--- src/rtl/spike_scheduler.sv ---
// Clocked spike scheduler between stimulus/readout logic and the self-timed req/ack network.
// Queues input spikes per channel, issues them round-robin as 4-phase handshakes, answers output requests.
//
// state | meaning
// IDLE  | no handshake in flight; arbiter may grant a channel with pending spikes
// REQ   | net_req_in[g] high, waiting for synchronized ack_in[g] to rise
// REL   | net_req_in low, waiting for synchronized ack_in[g] to fall
module spike_scheduler #(
    parameter int neurons_in  = 4,
    parameter int neurons_out = 2,
    parameter int cnt_w       = 4,
    parameter int sync_stages = 2,
    parameter int timeout     = 64
) (
    input  logic                   clk,
    input  logic                   rst,
    input  logic [neurons_in-1:0]  spike_in,
    output logic [neurons_in-1:0]  net_req_in,
    input  logic [neurons_in-1:0]  net_ack_in,
    input  logic [neurons_out-1:0] net_req_out,
    output logic [neurons_out-1:0] net_ack_out,
    output logic [neurons_out-1:0] spike_out,
    output logic                   busy,
    output logic                   err_timeout,
    output logic                   err_overflow,
    input  logic                   clr_err
);

    localparam int idx_w = (neurons_in > 1) ? $clog2(neurons_in) : 1;
    localparam logic [cnt_w-1:0] cnt_max = {cnt_w{1'b1}};
    localparam logic [15:0] timer_last = 16'(timeout - 1);

    typedef enum logic [1:0] {IDLE = 2'd0, REQ = 2'd1, REL = 2'd2} state_t;

    state_t                 state, state_next;
    logic [idx_w-1:0]       g, g_next, rr, grant_idx, cand_idx;
    logic                   grant, cnt_any, timer_done, to_set, ovf_set;
    logic [15:0]            timer;
    logic [cnt_w-1:0]       cnt [neurons_in];
    logic [cnt_w-1:0]       cnt_next [neurons_in];
    logic [neurons_in-1:0]  ack_sync [sync_stages];
    logic [neurons_out-1:0] req_sync [sync_stages];
    logic [neurons_in-1:0]  ack_s, req_next;
    logic [neurons_out-1:0] rs;

    always_ff @(posedge clk) begin
        if (rst) begin
            for (int k = 0; k < sync_stages; k++) begin
                ack_sync[k] <= '0;
                req_sync[k] <= '0;
            end
        end else begin
            ack_sync[0] <= net_ack_in;
            req_sync[0] <= net_req_out;
            for (int k = 1; k < sync_stages; k++) begin
                ack_sync[k] <= ack_sync[k-1];
                req_sync[k] <= req_sync[k-1];
            end
        end
    end

    assign ack_s = ack_sync[sync_stages-1];
    assign rs    = req_sync[sync_stages-1];

    // Round-robin search starts one past the last granted channel.
    always_comb begin
        grant     = 1'b0;
        grant_idx = '0;
        cand_idx  = '0;
        cnt_any   = 1'b0;
        for (int i = 0; i < neurons_in; i++) begin
            if (cnt[i] != '0) cnt_any = 1'b1;
        end
        for (int k = 1; k <= neurons_in; k++) begin
            cand_idx = idx_w'((int'(rr) + k) % neurons_in);
            if (state == IDLE && !grant && cnt[cand_idx] != '0) begin
                grant     = 1'b1;
                grant_idx = cand_idx;
            end
        end
    end

    always_comb begin
        state_next = state;
        g_next     = g;
        to_set     = 1'b0;
        req_next   = '0;
        timer_done = (timer == timer_last);
        case (state)
            IDLE: begin
                if (grant) begin
                    state_next = REQ;
                    g_next     = grant_idx;
                end
            end
            REQ: begin
                if (ack_s[g]) begin
                    state_next = REL;
                end else if (timer_done) begin
                    state_next = REL;
                    to_set     = 1'b1;
                end
            end
            REL: begin
                if (!ack_s[g]) begin
                    state_next = IDLE;
                end else if (timer_done) begin
                    state_next = IDLE;
                    to_set     = 1'b1;
                end
            end
            default: state_next = IDLE;
        endcase
        if (state_next == REQ) req_next[g_next] = 1'b1;
    end

    always_comb begin
        ovf_set = 1'b0;
        for (int i = 0; i < neurons_in; i++) begin
            cnt_next[i] = cnt[i];
            if (spike_in[i] && !(grant && grant_idx == idx_w'(i))) begin
                if (cnt[i] == cnt_max) ovf_set = 1'b1;
                else cnt_next[i] = cnt[i] + 1'b1;
            end else if (!spike_in[i] && grant && grant_idx == idx_w'(i)) begin
                cnt_next[i] = cnt[i] - 1'b1;
            end
        end
    end

    always_ff @(posedge clk) begin
        if (rst) begin
            state        <= IDLE;
            g            <= '0;
            rr           <= idx_w'(neurons_in - 1);
            timer        <= '0;
            net_req_in   <= '0;
            err_timeout  <= 1'b0;
            err_overflow <= 1'b0;
            for (int i = 0; i < neurons_in; i++) cnt[i] <= '0;
        end else begin
            state      <= state_next;
            g          <= g_next;
            if (grant) rr <= grant_idx;
            timer      <= (state_next != state || state == IDLE) ? 16'd0 : timer + 16'd1;
            net_req_in <= req_next;
            for (int i = 0; i < neurons_in; i++) cnt[i] <= cnt_next[i];
            // A set in the same cycle as clr_err keeps the flag high.
            err_timeout  <= to_set  | (err_timeout  & ~clr_err);
            err_overflow <= ovf_set | (err_overflow & ~clr_err);
        end
    end

    // ack simply follows the synchronized request; its rising edge marks one event.
    always_ff @(posedge clk) begin
        if (rst) begin
            net_ack_out <= '0;
            spike_out   <= '0;
        end else begin
            net_ack_out <= rs;
            spike_out   <= rs & ~net_ack_out;
        end
    end

    assign busy = (state != IDLE) || cnt_any;

endmodule

--- config.mk ---
export PLATFORM = asap7
export DESIGN_NAME = spike_scheduler
export DESIGN_NICKNAME = d
export VERILOG_FILES = /design/src/rtl/spike_scheduler.sv
export SDC_FILE = /design/constraint.sdc
export NUM_CORES = 1
export LEC_CHECK = 0
export BUFFER_PORTS_ARGS = -buffer_cell BUFx4_ASAP7_75t_R
export CORE_MARGIN = 2
export CORE_UTILIZATION = 55
export CORNER = TC
export CTS_CLUSTER_DIAMETER = 5
export DETAILED_ROUTE_END_ITERATION = 8
export PLACE_DENSITY = 0.8
export SKIP_CTS_REPAIR_TIMING = 1
export SYNTH_ARGS = -nofsm -noshare
export SYNTH_HDL_FRONTEND = slang
export SYNTH_SLANG_ARGS = --single-unit
export TNS_END_PERCENT = 50
--- constraint.sdc ---
# times in ps, capacitances in fF
create_clock -name clk -period 805 [get_ports clk]
set_input_delay 241.5 -clock clk [delete_from_list [all_inputs] [get_ports clk]]
set_output_delay 241.5 -clock clk [all_outputs]
set_load 1 [all_outputs]
Word level (Yosys, flattened, before mapping)
Memories as Yosys holds them, arrays and structs flattened.
Cells that the tools add are included.
{ "word_totals": {"wordCells": 165, "regBits": 32, "n_memories": 3, "ram_bits": 28, "output_inout_bits": 11, "in_bits": 13} }
{ "memory_table": {"columns": ["name", "words", "word_bits", "rd", "rd_ports_with_merged_regs", "write_ports", "line", "rtl"], "rows": [
  ["cnt", 4, 4, 8, 0, 4, "39", "logic [cnt_w-1:0] cnt [neurons_in];"],
  ["ack_sync", 2, 4, 2, 0, 2, "41", "logic [neurons_in-1:0] ack_sync [sync_stages];"],
  ["req_sync", 2, 2, 2, 0, 2, "42", "logic [neurons_out-1:0] req_sync [sync_stages];"]
]} }
{ "op_classes": {"reduce_logical": 50, "eq_ne": 12, "n_addsub": 13, "n_bitwise": 16, "order_cmp": 3, "muxes": 59} }
{ "ops": {"columns": ["op", "count"], "rows": [
  ["$mux W4", 18],
  ["$reduce_bool A4 Y1", 8],
  ["$mux W2", 13],
  ["$logic_and A1 B1 Y1", 24],
  ["$mux W1", 24],
  ["$add A16 B1 Y16 const B", 1],
  ["$add A4 B1 Y4 const B", 4],
  ["$eq A16 B6 Y1 const B", 1],
  ["$eq A4 B4 Y1 const B", 4],
  ["$sub A4 B1 Y4 const B", 4],
  ["$logic_not A1 Y1", 11],
  ["$or A1 B1 Y1", 10],
  ["$eq A2 B1 Y1 const B", 3],
  ["$eq A2 B2 Y1 const B", 3],
  ["$lt A2 B3 Y1 const B", 2],
  ["$pmux W2 S3", 1],
  ["$add A2 B1 Y2 const B", 2],
  ["$add A2 B2 Y2 const B", 2],
  ["$logic_not A2 Y1", 2],
  ["$reduce_or A2 Y1", 2],
  ["$and A1 B1 Y1", 2],
  ["$and A2 B2 Y2", 1],
  ["$bmux W1 S2", 1],
  ["$demux W1 S2", 1],
  ["7 further kinds", 9]
]} }

Logic depth before layout (Yosys ltp)
Gate-level depths: netlist of the first run.
An unclocked memory read counts as a cell.
{ "depth": {"ltp_word": 29, "ltp_mapped": 19, "mapped_depth_nobuf": 15} }

Least setup slack after synthesis of the first run
No wires, ideal clock.
{ "synth_path": {"path_kind": "register to register", "startpoint": "memory cnt[0][0]", "endpoint": "memory cnt[1][3]", "slack_ps": 248.5, "n_path_buf": 3, "stages_incl_launch_ff": 19, "setup_ps": 17.3, "t_required_ps": 787.7, "arrival_ps": 539.2, "period_less_slack_ps": 556.5, "path_cell_list": "DFFHQNx1 BUFx4f AND4x2 AO21x1 AO32x1 BUFx6f AND5x1 AO211x2 AOI22x1 OR2x2 BUFx2 INVx1 FAx1 FAx1 NAND2x1 AO221x2 OA21x2 XOR2x2 AND2x2"} }
{ "synth_rtl": {"columns": ["element", "line"], "rows": [
  ["start, declared", "39"]
]} }

==> results of run 1 <==
cell type report:
| cell class | instances | area share (%) |
|---|---|---|
| sequential | 62 | 34.0 |
| inverter | 47 | 4.03 |
| tap | 68 | 3.73 |
| multi-input combinational | 247 | 50.4 |
| clock inverter | 1 | 0.137 |
| timing repair buffer | 23 | 4.42 |
| clock buffer | 15 | 3.24 |
metal layers:
metal  vias to the layer above  share of wire, %
M7                           -                 0
M6                           0                 0
M5                           0               2.3
M4                          23               8.9
M3                         152                49
M2                        1674                40
M1                        1295                 -
power by group:
| group | leakage, nW | internal, mW | switching (mW) |
|---|---|---|---|
| sequential | 13.9 | 0.123 | 0.0266 |
| combinational | 28.1 | 0.152 | 0.164 |
| clock | 2.23 | 0.0379 | 0.0324 |
| total | 44.2 | 0.313 | 0.223 |
flip-flops by register name (all words and copies together), names as in the netlist, named ones only:
name and cells:
spike_out 2, state 2, net_req_in 4, ack_sync 8, net_ack_out 2, timer 16, rr 2, req_sync 4
g 2, cnt 16, err_overflow 1, err_timeout 1
worst reg2reg max path: stages (launching register included):
cell	delay, ps
DFFHQNx1	97
INVx2	48
AO211x2	41
AO32x1	52
AND5x1	56
AO211x2	42
AOI22x1	20
OR2x2	37
INVx1	16
FAx1	24
FAx1	38
NAND2x1	13
AO221x2	36
OA21x2	18
XOR2x2	32
AND2x2	19
final timing paths:
| path | from | to | slack [ps] | cells past startpoint |
|---|---|---|---|---|
| min | ack_sync[0][2] | ack_sync[0][6] | 45 | 1 |
| max | rr[0] | cnt[1][3] | 203 | 15 |
| max reg2reg | rr[0] | cnt[1][3] | 203 | 15 |
| min reg2reg | ack_sync[0][2] | ack_sync[0][6] | 45 | 1 |
stage by stage:
step                hold slack, ps  area, um^2  utilization, %
finish                        45.1        53.1            62.3
floorplan                     48.9        48.5               -
detailed placement            49.1        51.4            60.2
CTS                           46.7        53.1            62.3
global route                  46.2        53.1            62.3
global placement              48.8        51.4            60.2
placed cells by master (no fill, tap or decap), types with 3 or more instances in the layout:
cell	instances
OR2x2	8
INVx1	43
AND4x1	4
AO221x2	3
XOR2x2	7
AOI211x1	4
NAND2x1	32
AO32x1	5
FAx1	7
OA21x2	8
OA211x2	17
BUFx4	23
AND5x1	7
AND2x2	30
INVx2	3
DFFHQNx1	62
OR3x1	12
AO211x2	3
BUFx2	12
OR4x1	9
OAI21x1	7
AND3x1	23
AND4x2	5
AO21x1	14
AND2x4	3
NOR2x1	20
logic make-up after synthesis:
kind of cell	after synthesis
simple gates	160
buf+inv	60
compound gates	70
flops	62
xor+xnor	10
fa+ha+maj	7
==> results by group, run 1 <==
Yosys
  – Post-synthesis cell count: 369
  – Cell Area, Synth: just under 50 um^2
  – Sequential-to-total area share from yosys stat: 37.3%
  – Top-count cell post-synth: DFFHQNx1
  – Syn Area/Cell: 0.131 um^2
  – Yosys reg bits: 62
  – Commonest cells post-synth: DFFHQNx1, INVx1, NAND2x1
  – Synth top area share: 37.3%
  – Async set-reset flop share out of synthesis: 0%
  – Synth Flop Type: DFFHQNx1
  – Number of distinct library cells after synthesis: 44
  – Compound-gate portion of the synthesized area: 18.0%
  – Mapped Nets: between 300 and 400
  – XOR/XNOR share of the synthesized area: 3.34%
  – Simple-Gate Fraction of Synth Area: a little under a third
  – Post-synthesis adder-cell area fraction: 2.95%
  – Yosys warning count: 1
  – Largest area contributor in the netlist: DFFHQNx1
  – Synth area leaders: DFFHQNx1, NAND2x1, AND2x2
  – Main combinational cell family by area after synthesis: simple AND/OR/NAND/NOR gates

Clocking
  – CTS Buffer Depth: 2
  – Clock Tree Root: BUFx2
  – Worst-path clk slew: 30 ps
  – Sink Count: slightly above 60
  – CTS H-Tree Depth: 3
  – Number of buffers created by CTS: 9
  – TritonCTS clock tree: done
  – Clk Latency, worst-skew pair: 63 ps

GRT
  – GR Util All Layers: under 10%
  – M3 usage: a little over a tenth
  – GRT overflow: 0
  – First-pass GRT wire length: 1300 um
  – Largest net degree at the start of global routing: 29
  – M2 layer usage reported by global route: between 10% and 20%
  – M4 Use GR: slightly below 2%
  – Vias in the first global route: 2954
  – Gr busiest metal: M2

Setup path
  – Critical path's top delay family: compound AO/OA/AOI/OAI gates
  – Critical path startpoint category: register
  – Max FO, Critical Path: 13
  – Worst path cell trace: INVx2 -> AO211x2 -> AO32x1 -> AND5x1 -> AO211x2 -> AOI22x1 -> OR2x2 -> INVx1 -> FAx1 -> FAx1 -> NAND2x1 -> AO221x2 -> OA21x2 -> XOR2x2 -> AND2x2
  – Crit path DAT: approximately 650 ps
  – Setup Crit Path Kind: reg2reg
  – Worst path required time: 854 ps
  – CP max stage delay: 97 ps
  – Critical-path top delay cell: DFFHQNx1
  – Crit path capture type: register
  – Buf/Inv on CP: 2

STA
  – Rel. slew slack: between 40 and 50%
  – Skew final: 5.17 ps
  – Fin. max-slew vios: 0
  – Least-Margin Pin Slew: between 150 and 200 ps
  – Final period util: approximately three quarters
  – Setup WS post-layout: ~200 ps
  – Final setup viols: 0
  – Final hold violations: 0
  – Fmax: 1.66 GHz
  – RSZ-0062 raised after global routing: false
  – TNS Setup: 0 ps
  – Final min period: around 600 ps

Worst hold path
  – Hold crit path type: reg2reg

Route
  – Routed WL: 767 um
  – Routed Antenna Nets: 0
  – DRC Markers: 0
  – Routed length on M3: between 300 and 400 um
  – Via-to-Cell Ratio: roughly 6.8
  – WL/cell: 1.66 um
  – Detail Route M4 WL: a little under 70 um
  – Wire length on M2: just over 300 um
  – Vias: 3144
  – First-pass DRT Iterations: 4
  – Initial DRC count: 96

Place
  – GP Congestion: 0.559
  – # port buffers: 23
  – Placement Setup Slack: 209 ps
  – Placed cell count: 447
  – Post-DP HPWL: 588 um

Flow run
  – Max_cap viols: 0

Die
  – Row cnt: 34
  – Die width: about 13 um
  – Die area: 179 um^2
  – Die H: 13.4 um
  – Initial core utilization: roughly 57%
  – Ports: 24
  – Core ar.: 85.3 um^2

Outcome
  – Outcome: finished clean

Layout
  – Register Area: 18.1 um^2
  – Multi-input logic area: 26.8 um^2
  – Layout cell share with drive strength beyond 1: 34.4%
  – Fill cells: 428
  – Final #Nets: 410
  – Non-filler instance count after layout: 463
  – Area grow syn2layout: 9.66%
  – Diode count: 0

Power
  – Peak supply drop: around 2500 uV
  – Static Leakage: 44.2 nW
  – Total power: 0.535 mW
  – Power Dens Cells: 10100 nW/um^2
Note: power is estimated with default switching activity, not from simulation.
==> run 2: changes to the inputs <==
clock period = 630 ps   (was 805 ps; I/O delays follow)
==> run 2 against run 1 <==
  * Global-route usage rose by 0.32 points
  * Non-clock buffer count is 3 higher
  * Count of clock-buffer cells in the layout shrank 3
  * Clock power up 35%
==> results by group, run 2 (same netlist as run 1, synthesis figures left out) <==
Outcome
  – Outcome: finished clean

STA
  – Final setup viols: 0
  – TNS Setup: 0 ps
  – Fmax: between 1.5 and 2 GHz
  – Final min period: approximately 600 ps
  – Final hold violations: 0
  – Rel. slew slack: 66.7%
  – RSZ-0062 raised after global routing: false
  – Skew final: 6.38 ps
  – Hold_ws: 46.5 ps
  – Final period util: 95.2%
  – Least-Margin Pin Slew: 106 ps
  – Fin. max-slew vios: 0

Route
  – DRC Markers: 0
  – Wire length on M2: between 300 and 400 um
  – Vias: approximately 3200
  – Routed WL: 809 um
  – Initial DRC count: between 90 and 100
  – First-pass DRT Iterations: 4
  – WL/cell: 1.74 um
  – Via-to-Cell Ratio: about 6.9
  – Routed length on M3: 410 um
  – Detail Route M4 WL: about 62 um
  – Routed Antenna Nets: 0

Worst hold path
  – Hold crit path type: reg2reg

Clocking
  – Sink Count: 62
  – CTS Buffer Depth: 2
  – Clock Tree Root: BUFx2
  – Number of buffers created by CTS: 9
  – Worst-path clk slew: between 30 and 40 ps
  – CTS H-Tree Depth: 3
  – TritonCTS clock tree: done
  – Clk Latency, worst-skew pair: 65 ps

GRT
  – Largest net degree at the start of global routing: 28
  – GR Util All Layers: 5.79%
  – M2 layer usage reported by global route: 13.0%
  – First-pass GRT wire length: about 1400 um
  – Gr busiest metal: M2
  – Vias in the first global route: 3054
  – GRT overflow: 0
  – M4 Use GR: around 2.0%
  – M3 usage: 11.5%

Die
  – Die area: between 150 and 200 um^2
  – Ports: 24
  – Die width: between 10 and 15 um
  – Initial core utilization: 56.8%
  – Row cnt: 34
  – Core ar.: 85.3 um^2
  – Die H: 13.4 um

Layout
  – Area grow syn2layout: 10.4%
  – Fill cells: 450
  – Final #Nets: 413
  – Most frequent cells in the layout: DFFHQNx1, INVx1, NAND2x1
  – Layout cell share with drive strength beyond 1: 34.9%
  – Leading cell type in the layout, fill and taps excluded: DFFHQNx1
  – Largest registers: cnt (16), timer (16), ack_sync (8)
  – Diode count: 0

Place
  – GP Congestion: 0.554
  – Post-DP HPWL: 613 um
  – # port buffers: 23

Flow run
  – Max_cap viols: 0

Setup path
  – Crit path capture type: register
  – Max FO, Critical Path: 11
  – Worst path required time: about 680 ps
  – Setup Crit Path Kind: reg2reg
  – Critical path startpoint category: register
  – Crit path DAT: 653 ps

Power
  – Static Leakage: between 40 and 50 nW
  – Power Dens Cells: 13000 nW/um^2
  – Peak supply drop: 3490 uV
run 2: final timing paths:
path         cells after the start            from  slack, ps             end
max                             14           rr[0]         30       cnt[2][3]
min                              1  req_sync[0][3]         46  net_ack_out[1]
max reg2reg                     14           rr[0]         30       cnt[2][3]
min reg2reg                      1  req_sync[0][3]         46  net_ack_out[1]
run 2: worst max-delay path: stages, from the launching register on:
cell and delay [ps]:
DFFHQNx1 96, INVx2 39, AO21x1 33, AO32x1 56, OA211x2 65, AO211x2 39, OA211x2 46, OR2x2 31
INVx1 16, FAx1 27, FAx1 38, INVx1 14, OR4x2 46, AOI211x1 15, OR2x2 24
run 2: report_power, final:
part | leakage [nW] | internal (mW) | switching, mW
sequential | 13.9 | 0.157 | 0.0319
combinational | 28.4 | 0.196 | 0.214
clock | 2.43 | 0.0470 | 0.0481
run 2: metrics by stage:
step	setup WS, ps	cells	total power [mW]	utilization (%)	cell area (um^2)
2_1_floorplan	73.5	369	0.584	-	48.5
3_3_place_gp	53.8	450	0.596	60.5	51.6
3_5_place_dp	41.5	450	0.601	60.5	51.6
4_1_cts	36.7	466	0.693	62.8	53.5
5_1_grt	11.5	466	0.722	62.8	53.5
6_report	30.2	466	0.694	62.8	53.5
run 2: final cells by class:
class / instances / area (um^2) / share of cell area (%)
tap: 68 / 1.98 / 3.71
inverter: 47 / 2.14 / 4.01
clock inverter: 4 / 0.394 / 0.736
clock buffer: 12 / 1.50 / 2.81
sequential: 62 / 18.1 / 33.8
timing repair buffer: 26 / 2.61 / 4.88
multi-input combinational: 247 / 26.8 / 50.1
run 2: layer usage:
layer	part of all wire, %	vias up
M7	0	-
M6	0	0
M5	2.0	0
M4	7.7	21
M3	51	160
M2	40	1735
M1	-	1300
==> run 3: changes to the inputs <==
MAX_ROUTING_LAYER = M5   (was unset)
==> run 3 against run 2 <==
  * Hold slack lost 2.9 ps
  * Clock power decreased by 15%
  * Utilization decreased by 0.38 points
  * Sequential power about the same
  * Flip-flop and latch count stayed put
  * Final area is 0.60% lower
  * Critical endpoint unchanged
  * Die area did not move
  * Non-clock buffer count is the same
  * Wire length fell by 2.5%
  * Largest power group unchanged
==> results by group, run 3 (same netlist as run 1, synthesis figures left out) <==
Outcome
  – Outcome: finished clean

Flow run
  – Max_cap viols: 0

Route
  – Routed length on M3: between 300 and 400 um
  – Routed Antenna Nets: 0
  – DRC Markers: 0
  – Vias: between 3000 and 4000
  – Wire length on M2: 315 um
  – First-pass DRT Iterations: 4
  – Top layer in use: M5
  – Initial DRC count: 130
  – Via-to-Cell Ratio: roughly 7
  – Routed WL: 789 um
  – WL/cell: between 1.5 and 2 um
  – Detail Route M4 WL: 64 um

STA
  – Skew final: 6.77 ps
  – Final period util: 94.2%
  – Fin. max-slew vios: 0
  – Final hold violations: 0
  – Fmax: ~1.7 GHz
  – TNS Setup: 0 ps
  – Final min period: 594 ps
  – Least-Margin Pin Slew: 107 ps
  – Final setup viols: 0
  – Hold_ws: 43.6 ps
  – Rel. slew slack: between 60 and 70%
  – RSZ-0062 raised after global routing: false

Power
  – Peak supply drop: 3400 uV
  – Total power: slightly below 0.7 mW
  – Static Leakage: 44.1 nW
  – Power Dens Cells: 12800 nW/um^2

Clocking
  – CTS Buffer Depth: 2
  – Clk Latency, worst-skew pair: 64 ps
  – Sink Count: between 60 and 70
  – Worst-path clk slew: 36 ps
  – TritonCTS clock tree: done
  – Clock Tree Root: BUFx2
  – CTS H-Tree Depth: 3
  – Number of buffers created by CTS: 9

GRT
  – GR Util All Layers: 7.40%
  – GRT overflow: 0
  – First-pass GRT wire length: 1370 um
  – Largest net degree at the start of global routing: 28
  – Vias in the first global route: between 3000 and 4000

Place
  – # port buffers: 23
  – Placed cell count: 450
  – GP Congestion: 0.603
  – Post-DP HPWL: a little over 600 um

Setup path
  – Crit path capture type: register
  – Worst path required time: a little under 700 ps
  – Crit path DAT: 646 ps
  – Critical path startpoint category: register
  – Setup Crit Path Kind: reg2reg
  – Max FO, Critical Path: 11

Layout
  – Most frequent cells in the layout: DFFHQNx1, INVx1, NAND2x1
  – Largest registers: cnt (16), timer (16), ack_sync (8)
  – Diode count: 0
  – Layout cell share with drive strength beyond 1: 34.9%
  – Leading cell type in the layout, fill and taps excluded: DFFHQNx1
  – Non-filler instance count after layout: 466
  – Fill cells: ~440
  – Area grow syn2layout: 9.75%
  – Final #Nets: 413

Die
  – Core ar.: approximately 85 um^2
  – Die area: 179 um^2
  – Die H: between 10 and 15 um
  – Row cnt: 34
  – Ports: 24
  – Die width: 13.4 um
  – Initial core utilization: a little under three fifths

Worst hold path
  – Hold crit path type: reg2reg
[run 3: cell count changes in the layout (fill, tap and decap cells not counted), sizes merged]
cell	previous run	this run
BUF	38	39
INV	51	50
[run 3: path summary, 6_finish.rpt]
check                      start             end  slack, ps  cells past startpoint
hold / removal    req_sync[0][3]  net_ack_out[1]         44                      1
setup reg to reg           rr[0]       cnt[2][3]         36                     14
hold reg to reg   req_sync[0][3]  net_ack_out[1]         44                      1
setup / recovery           rr[0]       cnt[2][3]         36                     14
[run 3: layer usage]
layer	vias up	track usage (%)
M7	-	-
M6	0	-
M5	0	1.97
M4	24	1.85
M3	143	11.2
M2	1728	12.6
M1	1300	-
[run 3: area by class of cell]
| type | instances | area [um^2] | area share (%) |
|---|---|---|---|
| Tap cell | 68 | 1.98 | 3.73 |
| Timing Repair Buffer | 26 | 2.61 | 4.91 |
| Multi-Input combinational cell | 247 | 26.8 | 50.4 |
| Clock inverter | 3 | 0.277 | 0.521 |
| Sequential cell | 62 | 18.1 | 34.0 |
| Clock buffer | 13 | 1.30 | 2.44 |
| Inverter | 47 | 2.14 | 4.03 |
[run 3: through the flow]
stage / util [%] / setup WS (ps) / area [um^2]
5_1_grt: 62.4 / 15.7 / 53.2
3_5_place_dp: 60.5 / 43.7 / 51.6
6_report: 62.4 / 36.4 / 53.2
3_3_place_gp: 60.5 / 53.7 / 51.6
2_1_floorplan: - / 73.5 / 48.5
4_1_cts: 62.4 / 40.3 / 53.2
[run 3: where the power goes]
part	leakage (nW)	total, mW	internal (mW)	switching [mW]
registers	13.9	0.189	0.157	0.0318
logic	28.4	0.410	0.196	0.214
clock network	1.83	0.0805	0.0358	0.0446
[run 3: worst max-delay path, cell delays in order (launching register included)]
cell and delay [ps]:
DFFHQNx1 94, INVx2 40, AO21x1 33, AO32x1 54, OA211x2 64, AO211x2 39
OA211x2 47, OR2x2 31, INVx1 15, FAx1 26, FAx1 38, INVx1 14
OR4x2 46, AOI211x1 15, OR2x2 24
